### src/rtl/bp_pkg.sv
// Shared types and constants for the branch resolve unit.
//   entry_t      : one in-flight prediction {pc, ptaken, ptarget}
//   INSTR_BYTES  : fall-through increment applied to a PC
//   DEPTH_DEF    : default in-flight queue depth (power of two, >= 2)
//   CNT_W_DEF    : default statistics counter width
package bp_pkg;

  localparam int INSTR_BYTES = 4;
  localparam int DEPTH_DEF   = 4;
  localparam int CNT_W_DEF   = 16;

  typedef struct packed {
    logic [31:0] pc;
    logic        ptaken;
    logic [31:0] ptarget;
  } entry_t;

endpackage

### src/rtl/branch_resolve_unit_if.sv
// Bus between FETCH/EXEC and the branch resolve unit.
//   master : the pipeline side; drives fetch and exec inputs, observes results
//   slave  : the branch resolve unit
// Signals:
//   f_valid/f_pc/f_predict_valid/f_predict_addr : fetch-stage prediction
//   f_stall                                     : in-flight queue full
//   x_valid/x_is_branch/x_taken/x_target        : oldest instruction resolves
//   redirect_valid/redirect_pc                  : mispredict redirect to fetch
//   upd_valid/upd_pc/upd_taken/upd_target       : predictor training
//   stat_branches/stat_mispredicts              : saturating statistics
//   underflow_err                               : sticky exec-without-entry error
interface branch_resolve_unit_if #(
  parameter int CNT_W = bp_pkg::CNT_W_DEF
);
  logic             f_valid;
  logic [31:0]      f_pc;
  logic             f_predict_valid;
  logic [31:0]      f_predict_addr;
  logic             f_stall;

  logic             x_valid;
  logic             x_is_branch;
  logic             x_taken;
  logic [31:0]      x_target;

  logic             redirect_valid;
  logic [31:0]      redirect_pc;
  logic             upd_valid;
  logic [31:0]      upd_pc;
  logic             upd_taken;
  logic [31:0]      upd_target;
  logic [CNT_W-1:0] stat_branches;
  logic [CNT_W-1:0] stat_mispredicts;
  logic             underflow_err;

  modport master (
    output f_valid, f_pc, f_predict_valid, f_predict_addr,
    output x_valid, x_is_branch, x_taken, x_target,
    input  f_stall, redirect_valid, redirect_pc,
    input  upd_valid, upd_pc, upd_taken, upd_target,
    input  stat_branches, stat_mispredicts, underflow_err
  );

  modport slave (
    input  f_valid, f_pc, f_predict_valid, f_predict_addr,
    input  x_valid, x_is_branch, x_taken, x_target,
    output f_stall, redirect_valid, redirect_pc,
    output upd_valid, upd_pc, upd_taken, upd_target,
    output stat_branches, stat_mispredicts, underflow_err
  );
endinterface

### src/rtl/pred_fifo.sv
// Circular in-order buffer of in-flight predictions.
// Ports:
//   clk, rst_n : clock, async active-low reset
//   push       : write wr_data at the tail (caller guarantees !full)
//   pop        : retire the head entry (caller guarantees !empty)
//   flush      : discard every entry; overrides push and pop
//   wr_data    : entry to write
//   head       : oldest entry, combinational
//   full/empty : occupancy flags derived from the count
module pred_fifo
  import bp_pkg::*;
#(
  parameter int DEPTH = DEPTH_DEF
) (
  input  logic   clk,
  input  logic   rst_n,
  input  logic   push,
  input  logic   pop,
  input  logic   flush,
  input  entry_t wr_data,
  output entry_t head,
  output logic   full,
  output logic   empty
);

  localparam int AW = $clog2(DEPTH);

  entry_t          mem [DEPTH];
  logic [AW-1:0]   wr_ptr;
  logic [AW-1:0]   rd_ptr;
  logic [AW:0]     count;

  assign full  = (count == (AW+1)'(DEPTH));
  assign empty = (count == '0);
  assign head  = mem[rd_ptr];

  // NOTE: storage carries no reset; an entry is only read after a push wrote
  // it, and leaving it out of reset keeps it a plain RAM-style array.
  always_ff @(posedge clk) begin
    if (push && !flush) mem[wr_ptr] <= wr_data;
  end

  // DEPTH is a power of two, so the AW-bit pointers wrap modulo DEPTH for free.
  // NOTE: sequential state uses non-blocking assignment so every register in
  // the design samples pre-edge values regardless of block ordering.
  always_ff @(posedge clk or negedge rst_n) begin
    if (!rst_n) begin
      wr_ptr <= '0;
      rd_ptr <= '0;
      count  <= '0;
    end else if (flush) begin
      wr_ptr <= '0;
      rd_ptr <= '0;
      count  <= '0;
    end else begin
      if (push) wr_ptr <= wr_ptr + AW'(1);
      if (pop)  rd_ptr <= rd_ptr + AW'(1);
      case ({push, pop})
        2'b10:   count <= count + (AW+1)'(1);
        2'b01:   count <= count - (AW+1)'(1);
        default: count <= count;
      endcase
    end
  end

endmodule

### src/rtl/branch_resolve_unit.sv
// Branch resolve unit: queues fetch-stage predictions in order and, when EXEC
// resolves the oldest instruction, checks the prediction against the outcome.
// Produces a one-cycle redirect on mispredict (which also flushes all younger
// wrong-path entries), a one-cycle predictor training pulse for every branch,
// and saturating branch / mispredict counters.
// Ports:
//   clk, rst_n : clock, async active-low reset
//   bus        : slave side of branch_resolve_unit_if (CNT_W must match)
module branch_resolve_unit
  import bp_pkg::*;
#(
  parameter int DEPTH = DEPTH_DEF,
  parameter int CNT_W = CNT_W_DEF
) (
  input  logic                 clk,
  input  logic                 rst_n,
  branch_resolve_unit_if.slave bus
);

  entry_t      head;
  entry_t      wr_data;
  logic        full;
  logic        empty;
  logic        push;
  logic        pop;
  logic        flush;
  logic        actual_taken;
  logic        mispredict;
  logic [31:0] correct_pc;

  // Stall comes from the registered count only; a same-cycle pop does not
  // open a slot, so fetch simply retries next cycle.
  assign bus.f_stall = full;

  assign wr_data = '{pc: bus.f_pc, ptaken: bus.f_predict_valid,
                     ptarget: bus.f_predict_addr};

  // NOTE: every always_comb output gets a default first so no path can leave
  // it unassigned and infer a latch.
  always_comb begin
    actual_taken = 1'b0;
    mispredict   = 1'b0;
    correct_pc   = '0;
    actual_taken = bus.x_is_branch && bus.x_taken;
    // A non-branch predicted taken is a mispredict with a fall-through fix-up.
    mispredict   = (head.ptaken != actual_taken) ||
                   (head.ptaken && actual_taken && (head.ptarget != bus.x_target));
    correct_pc   = actual_taken ? bus.x_target : head.pc + 32'(INSTR_BYTES);
  end

  assign pop   = bus.x_valid && !empty;
  assign flush = pop && mispredict;
  // A push racing a flush belongs to the wrong path and is dropped.
  assign push  = bus.f_valid && !full && !flush;

  pred_fifo #(.DEPTH(DEPTH)) u_fifo (
    .clk     (clk),
    .rst_n   (rst_n),
    .push    (push),
    .pop     (pop),
    .flush   (flush),
    .wr_data (wr_data),
    .head    (head),
    .full    (full),
    .empty   (empty)
  );

  always_ff @(posedge clk or negedge rst_n) begin
    if (!rst_n) begin
      bus.redirect_valid   <= 1'b0;
      bus.redirect_pc      <= '0;
      bus.upd_valid        <= 1'b0;
      bus.upd_pc           <= '0;
      bus.upd_taken        <= 1'b0;
      bus.upd_target       <= '0;
      bus.stat_branches    <= '0;
      bus.stat_mispredicts <= '0;
      bus.underflow_err    <= 1'b0;
    end else begin
      // Pulses drop back to 0 by default; data outputs keep their last value.
      bus.redirect_valid <= flush;
      bus.upd_valid      <= pop && bus.x_is_branch;

      if (flush) bus.redirect_pc <= correct_pc;

      if (pop && bus.x_is_branch) begin
        bus.upd_pc     <= head.pc;
        bus.upd_taken  <= bus.x_taken;
        bus.upd_target <= bus.x_target;
        if (bus.stat_branches != '1)
          bus.stat_branches <= bus.stat_branches + CNT_W'(1);
      end

      if (flush && (bus.stat_mispredicts != '1))
        bus.stat_mispredicts <= bus.stat_mispredicts + CNT_W'(1);

      if (bus.x_valid && empty) bus.underflow_err <= 1'b1;
    end
  end

endmodule
### src/flat_wrapper.sv
// flat-port wrapper written by rule: the top's interface ports become plain ports
module branch_resolve_unit_flat import bp_pkg::*;
#(
  parameter int DEPTH = DEPTH_DEF,
  parameter int CNT_W = CNT_W_DEF
)
  (clk, rst_n, bus_f_valid, bus_f_pc, bus_f_predict_valid, bus_f_predict_addr, bus_x_valid, bus_x_is_branch, bus_x_taken, bus_x_target, bus_f_stall, bus_redirect_valid, bus_redirect_pc, bus_upd_valid, bus_upd_pc, bus_upd_taken, bus_upd_target, bus_stat_branches, bus_stat_mispredicts, bus_underflow_err);
  branch_resolve_unit_if #(.CNT_W(CNT_W)) bus_i ();
  input  logic clk;
  input  logic rst_n;
  input wire logic [$bits(bus_i.f_valid)-1:0] bus_f_valid;
  input wire logic [$bits(bus_i.f_pc)-1:0] bus_f_pc;
  input wire logic [$bits(bus_i.f_predict_valid)-1:0] bus_f_predict_valid;
  input wire logic [$bits(bus_i.f_predict_addr)-1:0] bus_f_predict_addr;
  input wire logic [$bits(bus_i.x_valid)-1:0] bus_x_valid;
  input wire logic [$bits(bus_i.x_is_branch)-1:0] bus_x_is_branch;
  input wire logic [$bits(bus_i.x_taken)-1:0] bus_x_taken;
  input wire logic [$bits(bus_i.x_target)-1:0] bus_x_target;
  output wire logic [$bits(bus_i.f_stall)-1:0] bus_f_stall;
  output wire logic [$bits(bus_i.redirect_valid)-1:0] bus_redirect_valid;
  output wire logic [$bits(bus_i.redirect_pc)-1:0] bus_redirect_pc;
  output wire logic [$bits(bus_i.upd_valid)-1:0] bus_upd_valid;
  output wire logic [$bits(bus_i.upd_pc)-1:0] bus_upd_pc;
  output wire logic [$bits(bus_i.upd_taken)-1:0] bus_upd_taken;
  output wire logic [$bits(bus_i.upd_target)-1:0] bus_upd_target;
  output wire logic [$bits(bus_i.stat_branches)-1:0] bus_stat_branches;
  output wire logic [$bits(bus_i.stat_mispredicts)-1:0] bus_stat_mispredicts;
  output wire logic [$bits(bus_i.underflow_err)-1:0] bus_underflow_err;
  assign bus_i.f_valid = bus_f_valid;
  assign bus_i.f_pc = bus_f_pc;
  assign bus_i.f_predict_valid = bus_f_predict_valid;
  assign bus_i.f_predict_addr = bus_f_predict_addr;
  assign bus_i.x_valid = bus_x_valid;
  assign bus_i.x_is_branch = bus_x_is_branch;
  assign bus_i.x_taken = bus_x_taken;
  assign bus_i.x_target = bus_x_target;
  assign bus_f_stall = bus_i.f_stall;
  assign bus_redirect_valid = bus_i.redirect_valid;
  assign bus_redirect_pc = bus_i.redirect_pc;
  assign bus_upd_valid = bus_i.upd_valid;
  assign bus_upd_pc = bus_i.upd_pc;
  assign bus_upd_taken = bus_i.upd_taken;
  assign bus_upd_target = bus_i.upd_target;
  assign bus_stat_branches = bus_i.stat_branches;
  assign bus_stat_mispredicts = bus_i.stat_mispredicts;
  assign bus_underflow_err = bus_i.underflow_err;
  branch_resolve_unit #(.DEPTH(DEPTH), .CNT_W(CNT_W)) u_core (.clk(clk), .rst_n(rst_n), .bus(bus_i));
endmodule
### config.mk
export PLATFORM = ihp-sg13g2
export DESIGN_NAME = branch_resolve_unit_flat
export DESIGN_NICKNAME = d
export VERILOG_FILES = /design/src/rtl/bp_pkg.sv /design/src/rtl/branch_resolve_unit_if.sv /design/src/rtl/pred_fifo.sv /design/src/rtl/branch_resolve_unit.sv /design/src/flat_wrapper.sv
export SDC_FILE = /design/constraint.sdc
export NUM_CORES = 1
export LEC_CHECK = 0
export ABC_AREA = 1
export BUFFER_PORTS_ARGS = -buffer_cell sg13g2_buf_2
export CORE_UTILIZATION = 50
export DETAILED_ROUTE_END_ITERATION = 10
export PLACE_DENSITY = 0.72
export SLEW_MARGIN = 40
export SYNTH_ARGS = -nofsm -noshare
export SYNTH_HDL_FRONTEND = slang
export SYNTH_SLANG_ARGS = --single-unit
### constraint.sdc
create_clock -name clk -period 4.9 [get_ports clk]
set_input_delay 0.245 -clock clk [delete_from_list [all_inputs] [get_ports clk]]
set_output_delay 0.245 -clock clk [all_outputs]
set_load 0.02 [all_outputs]
== After elaboration in Yosys (flattened, before gate mapping) ==
Memories as Yosys holds them, arrays and structs flattened.
Index checks and enable logic that the tools add are counted.
Word-level totals
  register bits after elaboration: 139
  bits in writable memories: 260
  input bits: 103
  output and inout bits: 133
  word-level logic and storage cells: 56
  memories kept: 1
Cells by class
  $add $sub $neg: 7
  eq/ne operators: 7
  muxes and demuxes: 9
  reduce and logical (&&, ||, !) cells: 20
Memory list
  u_core.u_fifo.mem: depth 4, bits a word 65, read ports 1, clocked after memory_dff 0, write ports 1, RTL line pred_fifo.sv:28  | entry_t mem [DEPTH];
Operators by type and width (count)
  adder 16 x 1 -> 16 bit, second input constant: 2
  adder 32 x 3 -> 32 bit, second input constant: 1
  2-to-1 mux 32 bit: 1
  inequality test 16 bit, second input constant: 2
  inequality test 32 bit: 1
  logical AND 1 bit: 11
  2-to-1 mux 2 bit: 4
  case mux 3 bit (2 select lines): 1
  adder 2 x 1 -> 2 bit, second input constant: 2
  nonzero test 2 bit: 2
  adder 3 x 1 -> 3 bit, second input constant: 1
  equality test 3 bit, second input constant: 1
  zero test 1 bit: 3
  zero test 3 bit: 1
  2-to-1 mux 3 bit: 1
  nonzero test 3 bit: 1
  subtractor 3 x 1 -> 3 bit, second input constant: 1
  equality test 2 x 1 -> 1 bit, second input constant: 1
  equality test 2 bit, second input constant: 1
  2-to-1 mux 1 bit: 2
  AND reduction 2 bit: 1
  logical OR 1 bit: 1
  inequality test 1 bit: 1

== Logic depth before layout (Yosys ltp) ==
Gate-level depths: netlist of the first run.
  word-level depth: 10
  gate-level depth with buffers: 24
  depth with buffers taken out: 22

== Modules after synthesis ==
Synthesis of the first run repeated with hierarchy kept, for this count alone.
Unflattened totals
  cell total of the unflattened synthesis: 2050
  area total of the unflattened synthesis: 34055.0 um2
Modules (own cells, without submodules)
  pred_fifo: times used 1, cells each 1330, area each 22463.4 um2, sequential area each 13080.0 um2
  branch_resolve_unit: times used 1, cells each 720, area each 11591.5 um2, sequential area each 6466.5 um2

== Worst setup path before layout of the first run ==
OpenSTA, ideal clock, no wires.
  path type: register to register
  start: reg u_core.u_fifo.rd_ptr[0]
  end: reg, netlist name u_core.bus.redirect_pc[30]
  library setup time: 0.123 ns
  arrival: 2.189 ns
  required time: 4.777 ns
  path slack: 2.588 ns
  cell stages (with the launch flop): 24
  buffers on the path: 6
  clock period less this slack: 2.312 ns
  cells stage by stage: dfrbpq_1 -> buf_16 -> buf_16 -> buf_16 -> nand2_2 -> nand3_1 -> and2_2 -> buf_8 -> nand4_1 -> nor3_2 -> nand4_1 -> nor3_2 -> nand4_1 -> buf_4 -> nor3_2 -> nand4_1 -> buf_4 -> nor3_2 -> nand2_2 -> nor2b_2 -> xnor2_1 -> nand2_2 -> nand2_2 -> o21ai_1
Between the ends
  word-level cells in the longest chain between the ends: 5
  elaborated cells between the ends (all ways): 9
  classes of those cells: add/sub: 1; eq/ne: 2; mux: 1; reduce/logical: 4; memory: 1
Ends and longest elaborated chain
  from (decl): RTL line pred_fifo.sv:30  | logic [AW-1:0] rd_ptr;
  from (signal assigned): RTL line pred_fifo.sv:57  | if (pop) rd_ptr <= rd_ptr + AW'(1);
  memory (4 x 65 bit) *
  parallel branches: the longest is 4 deep, another holds adder 32 x 3 -> 32 bit
Mark *: on every way between the ends.
A chain may end at the register's enable or synchronous reset.

== Final worst setup path of the first run ==
  start: reg u_core.u_fifo.rd_ptr[0]
  end: mem u_core.u_fifo.mem[0][48] (netlist name)
Between the ends
  word-level cells in the longest chain between the ends: 10
  elaborated cells between the ends (all ways): 12
  classes of those cells: eq/ne: 2; mux: 2; reduce/logical: 7; memory: 1
Ends and longest elaborated chain
  memory (4 x 65 bit) *
  inequality test 32 bit / logical AND 1 bit (equally long branches): RTL line branch_resolve_unit.sv:47  | (head.ptaken && actual_taken && (head.ptarget != bus.x_target));
  logical AND 1 bit: RTL line branch_resolve_unit.sv:47
  logical OR 1 bit *: RTL line branch_resolve_unit.sv:46  | mispredict = (head.ptaken != actual_taken) ||
  logical AND 1 bit *: RTL line branch_resolve_unit.sv:52  | assign flush = pop && mispredict;
  zero test 1 bit *: RTL line pred_fifo.sv:40, branch_resolve_unit.sv:54
  logical AND 1 bit: RTL line branch_resolve_unit.sv:54  | assign push = bus.f_valid && !full && !flush;
  logical AND 1 bit *: RTL line pred_fifo.sv:40  | if (push && !flush) mem[wr_ptr] <= wr_data;
  2-to-1 mux 1 bit *: RTL line pred_fifo.sv:40
  2-to-1 mux 1 bit (not written as such) *: RTL line pred_fifo.sv:40
  to (decl): RTL line pred_fifo.sv:28
Every way passes the cells marked *; elsewhere a longest branch is shown, timed or not.

==> flow_summary_export.csv, run 1 <==
group,metric,value,unit
route,vias_per_cell,5.81,
synth,synth.distinct_cells,36,
sta,layout_min_cycle_time,3.66,ns
floorplanning,std_cell_rows,69,
clock_network,tritoncts.num_buffers,59,
sta,fin_worst_hold_slack,0.103,ns
synth,post-synth-top-area-cell,"dfrbpq_1",
setup_path,arrival_time_at_the_worst_endpoint,3.87,ns
clock_network,clk_pin_slew,0.03,ns
sta,number_of_slew_limit_violations_in_the_final_report,0,
sta,slew-limit-headroom,79.9,%
clock_network,clk-insertion-delay-late,0.35,ns
sta,setup-tns-final,0,ns
route,route.antenna.remaining_nets,0,
clock_network,postCtsHoldBufs,0,
power_and_ir_drop,cell_internal_power_dissipation,9.43,mW
sta,final_hold_viol_count,0,
power_and_ir_drop,seq_power_share,52.0,%
place,detailedPlacementHpwl,63.3,mm
grt,maximum_number_of_pins_on_one_net_before_global_route_repair,9,
route,wl,79.0,mm
power_and_ir_drop,power.switching_fraction,29.4,%
finish,flow.area_growth_from_synthesis,19.5,%
setup_path,critical_path.n_buffers_inverters,8,
finish,final_cell_area,41400,um2
setup_path,worst-r2r-cell-count,18,
place,gpl.final_weighted_congestion,0.535,
route,drt_first_pass_iters,5,
synth,synth.avg_cell_area,16.0,um2
place,placed_cells_incl_taps,2736,
sta,setup_repair_after_global_routing_missed_its_margin,"false",
power_and_ir_drop,power.ir.vdd_worst,0.0183,V
finish,multiInputGateArea,12200,um2
floorplanning,ioPinCount,236,
sta,timing_worst_slew_pin_value,0.505,ns
route,routed_wire_length_per_instance,28.2,um
status,status,"finished, final reports clean",
sta,clock_skew,0.0153,ns
route,wl_metal2,38.4,mm
grt,grt_antenna_before_repair,0,
grt,grt_remaining_overflow,0,
route,dr_total_vias,16300,
sta,drv_fanout,0,
setup_path,crit_family,"buffers and inverters",
finish,mostFrequentLayoutCell,"nand2_1",
min_path,worst_hold_startpoint,"bus_x_valid",
clock_network,cts.sinks,399,
clock_network,post_cts_sizing,0,
finish,num-nets-final,2900,
run,max-cap-violations,0,
route,first_iter_violations,1028,
place,postPlaceCellArea,38700,um2
floorplanning,fp.dieArea,89000,um2
power_and_ir_drop,pwr-share-comb,27.4,%
grt,global_route_wire_length_before_repair,117,mm
route,metal3_wirelength,36.8,mm
finish,n_antenna_cell,0,
power_and_ir_drop,pwr_density_cell,323,nW/um2
floorplanning,design.core.area,68600,um2
finish,mostFrequentLayoutCells,"nand2_1 (511), o21ai_1 (421), dfrbpq_1 (399), tiehi (260), inv_1 (243)",
synth,dominantRegCellSynth,"dfrbpq_1",
sta,setup-violations-final,0,
floorplanning,tapcell.inserted,0,
synth,synth_top_area_share,56.4,%
finish,layout.filler_cells,3557,
min_path,whs_endpoint,"u_core.bus.underflow_err",
grt,grt.total_usage,11.3,%
synth,largest_cells_by_area_after_synthesis,"dfrbpq_1 (56%), o21ai_1 (11%), nand2_1 (11%)",
setup_path,timing.critical_path.cells,"buf_1, buf_1, buf_1, buf_1, a21oi_1, o21ai_1, a21o_1, nand4_1, nor4_1, nand4_1, nand2_1, nand2_1, inv_1, nand3_1, buf_1, buf_1, buf_1, o21ai_1",
sta,clock.fmax,274,MHz
route,route.metal4.wl,3.69,mm
setup_path,crit_path_max_fanout,8,
setup_path,timing.critical_path.mode_cell,"buf_1",
synth,share_of_synthesized_area_occupied_by_flip_flops_and_latches,56.4,%
synth,synth_area,34700,um2
clock_network,ctsHtreeMaxLevel,3,
setup_path,reg2reg_to,"u_core.u_fifo.mem[0][48]",
setup_path,timing.critical_path.slowest_cell_delay,0.45,ns
clock_network,post-cts-setup-buffer-count,0,
synth,synth.ff_latch_count,399,
clock_network,cts_buffer_depth,3,
power_and_ir_drop,leakage,1950,nW
min_path,hp-class,"input port to flop",
synth,ys_warn_count,1,
setup_path,cp_data_required_time,5.11,ns
setup_path,end_kind,"flop",
finish,drive_gt1_share,12.0,%
power_and_ir_drop,totalPowerFinal,13.4,mW
synth,post_synth_inst_count,2166,
route,drc_errors,0,
power_and_ir_drop,netSwitchingPower,3.93,mW
clock_network,cts_tree,"built",
setup_path,reg2reg_setup_slack,1.24,ns
grt,first_global_vias,16300,
floorplanning,chipHeight,298,um
floorplanning,starting_density_of_the_core,50.5,%
power_and_ir_drop,share_clk_of_total_power,20.6,%
setup_path,timing.setup.critical_path_class,"flop to flop",
floorplanning,dieWidth,298,um
setup_path,start_kind,"flop",
finish,register_area,19500,um2
clock_network,clock_tree.root_cell,"buf_8",
setup_path,crit_path_top_delay_cell,"nand3_1",
setup_path,worst_r2r_startpoint,"u_core.u_fifo.rd_ptr[0]",
place,port-buffer-count,235,
sta,final.period_utilization,74.6,%
min_path,hold_depth,3,
finish,finish.cell_count_without_fillers,2802,
[state kept, by name (all words and copies together) (netlist names), 2 cells and up]
register / count
u_core.bus.redirect_pc: 32
u_core.bus.stat_branches: 16
u_core.bus.stat_mispredicts: 16
u_core.bus.upd_pc: 32
u_core.bus.upd_target: 32
u_core.u_fifo.count: 3
u_core.u_fifo.mem: 260
u_core.u_fifo.rd_ptr: 2
u_core.u_fifo.wr_ptr: 2
[worst max-delay path by stage]
stage	from	endpoint	slack [ns]	cells after the start
after floorplan	u_core.u_fifo.rd_ptr[0]	u_core.bus.redirect_pc[30]	2.59	23
after global placement	u_core.u_fifo.rd_ptr[0]	u_core.u_fifo.mem[0][30]	1.55	18
after CTS	u_core.u_fifo.rd_ptr[0]	u_core.u_fifo.mem[0][48]	1.33	18
after detailed placement	u_core.u_fifo.rd_ptr[0]	u_core.u_fifo.mem[0][48]	1.39	18
after global routing	u_core.u_fifo.rd_ptr[0]	u_core.u_fifo.mem[0][48]	0.95	18
final	u_core.u_fifo.rd_ptr[0]	u_core.u_fifo.mem[0][48]	1.24	18
[metal layers]
layer   share of wire (%)  track usage [%]
Metal5              0.084                0
Metal2                 49             26.5
Metal4                4.7            0.575
Metal3                 47             19.0
[layout make-up]
cell class | instances | area share, %
tie | 260 | 4.56
multi-input combinational | 1382 | 29.4
sequential | 399 | 47.2
clock buffer | 65 | 6.64
timing repair buffer | 450 | 8.92
inverter | 245 | 3.30
clock inverter | 1 | 0.0131
[stage by stage]
step / setup slack [ns] / util (%)
2_1_floorplan: 2.59 / -
3_3_place_gp: 1.55 / 56.4
3_5_place_dp: 1.39 / 56.4
4_1_cts: 1.33 / 60.4
5_1_grt: 0.952 / 60.4
6_report: 1.24 / 60.4
[power groups by stage]
stage	clock network, mW	logic, mW	registers, mW
4_1_cts	2.75	3.65	6.94
6_report	2.75	3.67	6.94
3_5_place_dp	0	3.62	6.96
2_1_floorplan	0	2.35	6.98
3_3_place_gp	0	3.52	6.93
5_1_grt	2.86	4.08	7.04
[Yosys cell counts, types with 5 or more instances]
library cell,count
nor4_1,5
xor2_1,5
nand4_1,15
o21ai_1,421
nor2b_1,6
buf_2,33
nor3_2,9
nor2_1,65
dfrbpq_1,399
xnor2_1,36
mux2_1,20
nand3_1,72
a22oi_1,15
a21oi_1,134
buf_4,38
nand2_2,14
buf_8,7
inv_1,242
a21o_1,17
nand2_1,511
buf_1,58
nor3_1,14
[cell families (layout without fill, tap and decap cells)]
logic type	count (synthesis)	count (layout)	synth area share (%)
multiplexers	20	20	1.05
AO/OA/AOI/OAI	592	592	15.8
XOR/XNOR	41	41	1.72
AND/OR/NAND/NOR	729	729	16.5
flip-flops	399	399	56.4
buffers and inverters	384	761	8.48
other	1	260	0.0209
[worst register-to-register path, stage delays in order, from the launching register on]
cell and delay (ns):
dfrbpq_1 0.37, buf_1 0.29, buf_1 0.19, buf_1 0.14
buf_1 0.18, a21oi_1 0.11, o21ai_1 0.11, a21o_1 0.15
nand4_1 0.11, nor4_1 0.14, nand4_1 0.20, nand2_1 0.17
nand2_1 0.10, inv_1 0.12, nand3_1 0.45, buf_1 0.24
buf_1 0.15, buf_1 0.16, o21ai_1 0.12
Note: power is estimated with default switching activity, not from simulation.
==> run 2, diff against run 1 <==
==> constraint.sdc (replaced) <==
create_clock -name clk -period 3.53 [get_ports clk]
set_input_delay 0.1765 -clock clk [delete_from_list [all_inputs] [get_ports clk]]
set_output_delay 0.1765 -clock clk [all_outputs]
set_load 0.02 [all_outputs]
==> flow_summary_export.csv, run 2 (same netlist as run 1, synthesis figures left out) <==
group,metric,value,unit
finish,num-nets-final,2916,
setup_path,arrival_time_at_the_worst_endpoint,3.40,ns
sta,clock_skew,0.0147,ns
finish,mostFrequentLayoutCells,"nand2_1 (511), o21ai_1 (421), dfrbpq_1 (398), tiehi (260), buf_2 (247)",
run,max-cap-violations,0,
floorplanning,fp.dieArea,89000,um2
clock_network,clock_tree.root_cell,"buf_8",
min_path,whs_endpoint,"u_core.bus.redirect_pc[14]",
finish,number_of_flip_flops_in_the_largest_register,260,
sta,fin_worst_hold_slack,0.0460,ns
setup_path,reg2reg_to,"u_core.u_fifo.mem[0][12]",
route,route.metal4.wl,3.39,mm
grt,grt_antenna_before_repair,0,
floorplanning,ioPinCount,236,
route,drt_first_pass_iters,5,
min_path,hp-class,"input port to flop",
clock_network,ctsHtreeMaxLevel,3,
setup_path,start_kind,"flop",
setup_path,timing.critical_path.cells,"buf_1, buf_2, buf_1, buf_1, buf_1, a21oi_1, o21ai_1, a21o_1, nand4_1, nor4_1, nand4_1, nand2_1, nand2_1, inv_1, nand3_1, buf_1, buf_1, buf_1, o21ai_1",
sta,final.period_utilization,90.3,%
floorplanning,tapcell.inserted,0,
setup_path,crit_path_max_fanout,8,
min_path,hold_depth,3,
floorplanning,chipHeight,298,um
setup_path,end_kind,"flop",
power_and_ir_drop,pwr_density_cell,448,nW/um2
grt,maximum_number_of_pins_on_one_net_before_global_route_repair,9,
route,metal3_wirelength,36.4,mm
setup_path,reg2reg_setup_slack,0.34,ns
sta,clock.fmax,314,MHz
place,port-buffer-count,235,
route,routed_wire_length_per_instance,28.2,um
sta,setup-tns-final,0,ns
sta,fin_ws,0.341,ns
grt,first_global_vias,16400,
route,wl,79.4,mm
setup_path,timing.critical_path.slowest_cell_delay,0.28,ns
grt,grt_remaining_overflow,0,
setup_path,crit_path_top_delay_cell,"dfrbpq_2",
sta,final_hold_viol_count,0,
setup_path,timing.critical_path.mode_cell,"buf_1",
clock_network,cts.sinks,399,
route,route.antenna.remaining_nets,0,
route,vias_per_cell,5.82,
route,drc_errors,0,
setup_path,timing.setup.critical_path_class,"flop to flop",
floorplanning,std_cell_rows,69,
sta,number_of_slew_limit_violations_in_the_final_report,0,
sta,timing_worst_slew_pin_value,0.418,ns
finish,n_antenna_cell,0,
clock_network,clk_pin_slew,0.03,ns
finish,flow.area_growth_from_synthesis,20.0,%
finish,mostFrequentLayoutCell,"nand2_1",
setup_path,cp_data_required_time,3.74,ns
setup_path,worst-r2r-cell-count,19,
power_and_ir_drop,leakage,1940,nW
clock_network,clk-insertion-delay-late,0.35,ns
grt,global_route_wire_length_before_repair,118,mm
clock_network,cts_buffer_depth,3,
route,first_iter_violations,1041,
power_and_ir_drop,power.ir.vdd_worst,0.0130,V
min_path,worst_hold_startpoint,"bus_x_target[14]",
setup_path,worst_r2r_startpoint,"u_core.u_fifo.rd_ptr[0]",
floorplanning,starting_density_of_the_core,50.5,%
route,dr_total_vias,16400,
sta,slew-limit-headroom,83.3,%
sta,setup_repair_after_global_routing_missed_its_margin,"false",
finish,drive_gt1_share,12.5,%
floorplanning,dieWidth,298,um
sta,setup-violations-final,0,
finish,most_flops_register,"u_core.u_fifo.mem",
place,gpl.final_weighted_congestion,0.516,
floorplanning,design.core.area,68600,um2
clock_network,cts_tree,"built",
clock_network,tritoncts.num_buffers,59,
route,wl_metal2,39.5,mm
status,status,"finished, final reports clean",
setup_path,critical_path.n_buffers_inverters,9,
setup_path,crit_family,"buffers and inverters",
place,detailedPlacementHpwl,64.2,mm
grt,grt.total_usage,11.4,%
place,worst_setup_slack_before_clock_tree_synthesis,0.284,ns
sta,layout_min_cycle_time,3.19,ns
sta,drv_fanout,0,
==> run 2: cell types whose count changed in the layout (fill, tap and decap cells not counted), sizes merged <==
cell,change
dlygate4sd3,+1
buf,+15
==> run 2: how the worst max path moves through the flow <==
stage,startpoint,end,slack (ns),depth (start not counted)
3_5_place_dp,u_core.u_fifo.rd_ptr[0],u_core.u_fifo.mem[0][12],0.28,20
6_report,u_core.u_fifo.rd_ptr[0],u_core.u_fifo.mem[0][12],0.34,19
4_1_cts,u_core.u_fifo.rd_ptr[0],u_core.u_fifo.mem[0][12],0.24,20
3_3_place_gp,u_core.u_fifo.rd_ptr[0],u_core.u_fifo.mem[0][12],0.39,20
2_1_floorplan,u_core.u_fifo.rd_ptr[0],u_core.bus.redirect_pc[30],1.22,23
5_1_grt,u_core.u_fifo.rd_ptr[0],u_core.u_fifo.mem[0][18],0.009,20
==> run 2: timing repair <==
item	4_1_cts	5_1_grt
hold buffers	1	0
gates resized for setup	0	1
hold endpoints to repair	1	0
setup endpoints to repair	0	84
setup buffers	0	0
==> run 2: metal layers <==
| layer | global-route usage, % | part of all wire (%) | vias up |
|---|---|---|---|
| Metal5 | 0 | 0.076 | - |
| Metal4 | 0.689 | 4.3 | 8 |
| Metal3 | 18.8 | 46 | 410 |
| Metal2 | 26.8 | 50 | 7597 |
| Metal1 | - | - | 8394 |
==> run 2: power by group <==
group	total [mW]	switching [mW]	internal (mW)
logic	5.18	3.38	1.80
registers	9.64	0.787	8.85
clock network	3.81	1.33	2.47
==> run 2: cell type report <==
| cell class | instances | area (um2) |
|---|---|---|
| Clock buffer | 65 | 2750 |
| Tie cell | 260 | 1890 |
| Timing Repair Buffer | 466 | 3880 |
| Multi-Input combinational cell | 1382 | 12200 |
| Clock inverter | 1 | 5.44 |
| Sequential cell | 399 | 19500 |
| Fill cell | 3574 | 27000 |
| Inverter | 245 | 1370 |
==> run 2: stage by stage <==
step                area, um2  power, mW  instances  util (%)
global placement        38800       14.6       2751      56.6
global route            41600       19.5       2818      60.6
finish                  41600       18.6       2818      60.6
CTS                     41600       18.6       2818      60.6
detailed placement      38800       14.8       2751      56.6
floorplan               36500       13.0       2425         -
==> run 2: worst min-delay path: stages <==
cell and delay, ns:
buf_2 0.06, a21oi_1 0.07, a22oi_1 0.05
==> run 3, diff against run 2 <==
--- a/config.mk
+++ b/config.mk
@@ -7,6 +7,7 @@
 export LEC_CHECK = 0
 export ABC_AREA = 1
 export BUFFER_PORTS_ARGS = -buffer_cell sg13g2_buf_2
+export CORE_MARGIN = 20
 export CORE_UTILIZATION = 50
 export DETAILED_ROUTE_END_ITERATION = 10
 export PLACE_DENSITY = 0.72
==> flow_summary_export.csv, run 3 (same netlist as run 1, synthesis figures left out) <==
group,metric,value,unit
route,vias_per_cell,5.83,
clock_network,cts.sinks,399,
finish,register_area,19500,um2
finish,num-nets-final,2916,
route,wl,80.3,mm
floorplanning,fp.dieArea,92000,um2
sta,final_hold_viol_count,0,
floorplanning,ioPinCount,236,
floorplanning,starting_density_of_the_core,51.3,%
clock_network,clock_tree.root_cell,"buf_8",
power_and_ir_drop,power.ir.vdd_worst,0.0152,V
power_and_ir_drop,pwr_density_cell,448,nW/um2
sta,setup-tns-final,0,ns
route,dr_total_vias,16400,
place,detailedPlacementHpwl,64.8,mm
floorplanning,std_cell_rows,68,
route,drc_errors,0,
power_and_ir_drop,cell_internal_power_dissipation,13.1,mW
route,first_iter_violations,857,
power_and_ir_drop,pwr-share-comb,27.9,%
finish,layout.filler_cells,3501,
setup_path,end_kind,"flop",
power_and_ir_drop,netSwitchingPower,5.50,mW
route,drt_first_pass_iters,5,
sta,final.period_utilization,89.5,%
route,route.antenna.remaining_nets,0,
setup_path,arrival_time_at_the_worst_endpoint,3.37,ns
grt,maximum_number_of_pins_on_one_net_before_global_route_repair,9,
finish,flow.area_growth_from_synthesis,20.0,%
grt,global_route_wire_length_before_repair,120,mm
grt,grt.total_usage,11.1,%
clock_network,clk_pin_slew,0.03,ns
floorplanning,design.core.area,67600,um2
finish,mostFrequentLayoutCell,"nand2_1",
sta,fin_ws,0.371,ns
clock_network,clk-insertion-delay-late,0.35,ns
floorplanning,tapcell.inserted,0,
run,max-cap-violations,0,
setup_path,timing.setup.critical_path_class,"flop to flop",
grt,grt_remaining_overflow,0,
power_and_ir_drop,share_clk_of_total_power,20.5,%
clock_network,cts_buffer_depth,3,
power_and_ir_drop,seq_power_share,51.6,%
sta,drv_fanout,0,
finish,n_antenna_cell,0,
setup_path,crit_path_max_fanout,8,
sta,setup_repair_after_global_routing_missed_its_margin,"false",
route,routed_wire_length_per_instance,28.5,um
setup_path,start_kind,"flop",
status,status,"finished, final reports clean",
sta,setup-violations-final,0,
place,gpl.final_weighted_congestion,0.606,
finish,finish.cell_count_without_fillers,2818,
sta,number_of_slew_limit_violations_in_the_final_report,0,
finish,number_of_flip_flops_in_the_largest_register,260,
finish,multiInputGateArea,12200,um2
finish,mostFrequentLayoutCells,"nand2_1 (511), o21ai_1 (421), dfrbpq_1 (398), tiehi (260)",
sta,clock.fmax,317,MHz
power_and_ir_drop,leakage,1870,nW
place,port-buffer-count,235,
grt,grt_antenna_before_repair,0,
min_path,hp-class,"input port to flop",
setup_path,reg2reg_setup_slack,0.37,ns
place,worst_setup_slack_before_clock_tree_synthesis,0.322,ns
power_and_ir_drop,power.switching_fraction,29.6,%
sta,layout_min_cycle_time,3.16,ns
clock_network,tritoncts.num_buffers,59,
clock_network,ctsHtreeMaxLevel,3,
finish,most_flops_register,"u_core.u_fifo.mem",
grt,first_global_vias,16400,
sta,timing_worst_slew_pin_value,0.292,ns
sta,slew-limit-headroom,88.4,%
clock_network,cts_tree,"built",
finish,drive_gt1_share,12.3,%
floorplanning,dieWidth,303,um
sta,clock_skew,0.0122,ns
floorplanning,chipHeight,303,um
setup_path,cp_data_required_time,3.74,ns
place,placed_cells_incl_taps,2750,
## run 3: critical path, cell delays in order, from the launching register on
cell and delay [ns]:
dfrbpq_2 0.30, buf_2 0.18, buf_1 0.15, buf_1 0.13, buf_1 0.16, buf_1 0.18, a21o_1 0.14, a21oi_1 0.03
a21oi_1 0.13, xnor2_1 0.15, nand3_1 0.11, nor3_1 0.12, nand4_1 0.17, nand2_1 0.09, buf_1 0.15, buf_1 0.21
buf_1 0.23, buf_1 0.21, nand2_1 0.10, o21ai_1 0.06
## run 3: power groups by stage
stage | Combinational (mW) | Sequential [mW] | Clock (mW)
6_report | 5.19 | 9.62 | 3.81
4_1_cts | 5.16 | 9.62 | 3.82
5_1_grt | 5.78 | 9.75 | 3.97
3_3_place_gp | 4.97 | 9.60 | 0
3_5_place_dp | 5.13 | 9.65 | 0
2_1_floorplan | 3.26 | 9.69 | 0
## run 3: per-layer routing
layer   track usage, %  wire length [um]
Metal2            26.1             39500
Metal3            18.9             37700
Metal4           0.217              3050
Metal5               0                90
## run 3: worst paths after layout
kind | start | endpoint | cells after the start
setup / recovery | u_core.u_fifo.rd_ptr[0] | u_core.bus.redirect_pc[20] | 19
hold / removal | bus_f_pc[12] | u_core.u_fifo.mem[2][45] | 3
setup reg to reg | u_core.u_fifo.rd_ptr[0] | u_core.bus.redirect_pc[20] | 19
hold reg to reg | u_core.u_fifo.mem[1][48] | u_core.u_fifo.mem[1][48] | 2
max in group asynchronous | rst_n | u_core.bus.stat_mispredicts[4] | 5
min in group asynchronous | rst_n | u_core.bus.upd_pc[14] | 2
## run 3: through the flow
stage / power (mW) / hold slack [ns] / instance area, um2 / utilization, %
2_1_floorplan: 13.0 / 0.267 / 36500 / -
3_3_place_gp: 14.6 / 0.277 / 38800 / 57.4
3_5_place_dp: 14.8 / 0.281 / 38800 / 57.4
4_1_cts: 18.6 / 0.0211 / 41600 / 61.5
5_1_grt: 19.5 / 0.00974 / 41600 / 61.5
6_report: 18.6 / 0.0590 / 41600 / 61.5
## run 3: repair_timing
action                     in CTS  in global routing
hold endpoints to repair        2                  0
setup buffers                   0                  0
hold buffers                    2                  0
resized for setup               0                  1
setup endpoints to repair       0                 43
## run 3: final cells by class
type                    count  share of cell area, %
repair buffers            466                   9.29
clock buffers              65                   6.62
tie cells                 260                   4.54
clock inverters             1                 0.0131
inverters                 245                   3.28
flip-flops and latches    399                   47.0
multi-input cells        1382                   29.3
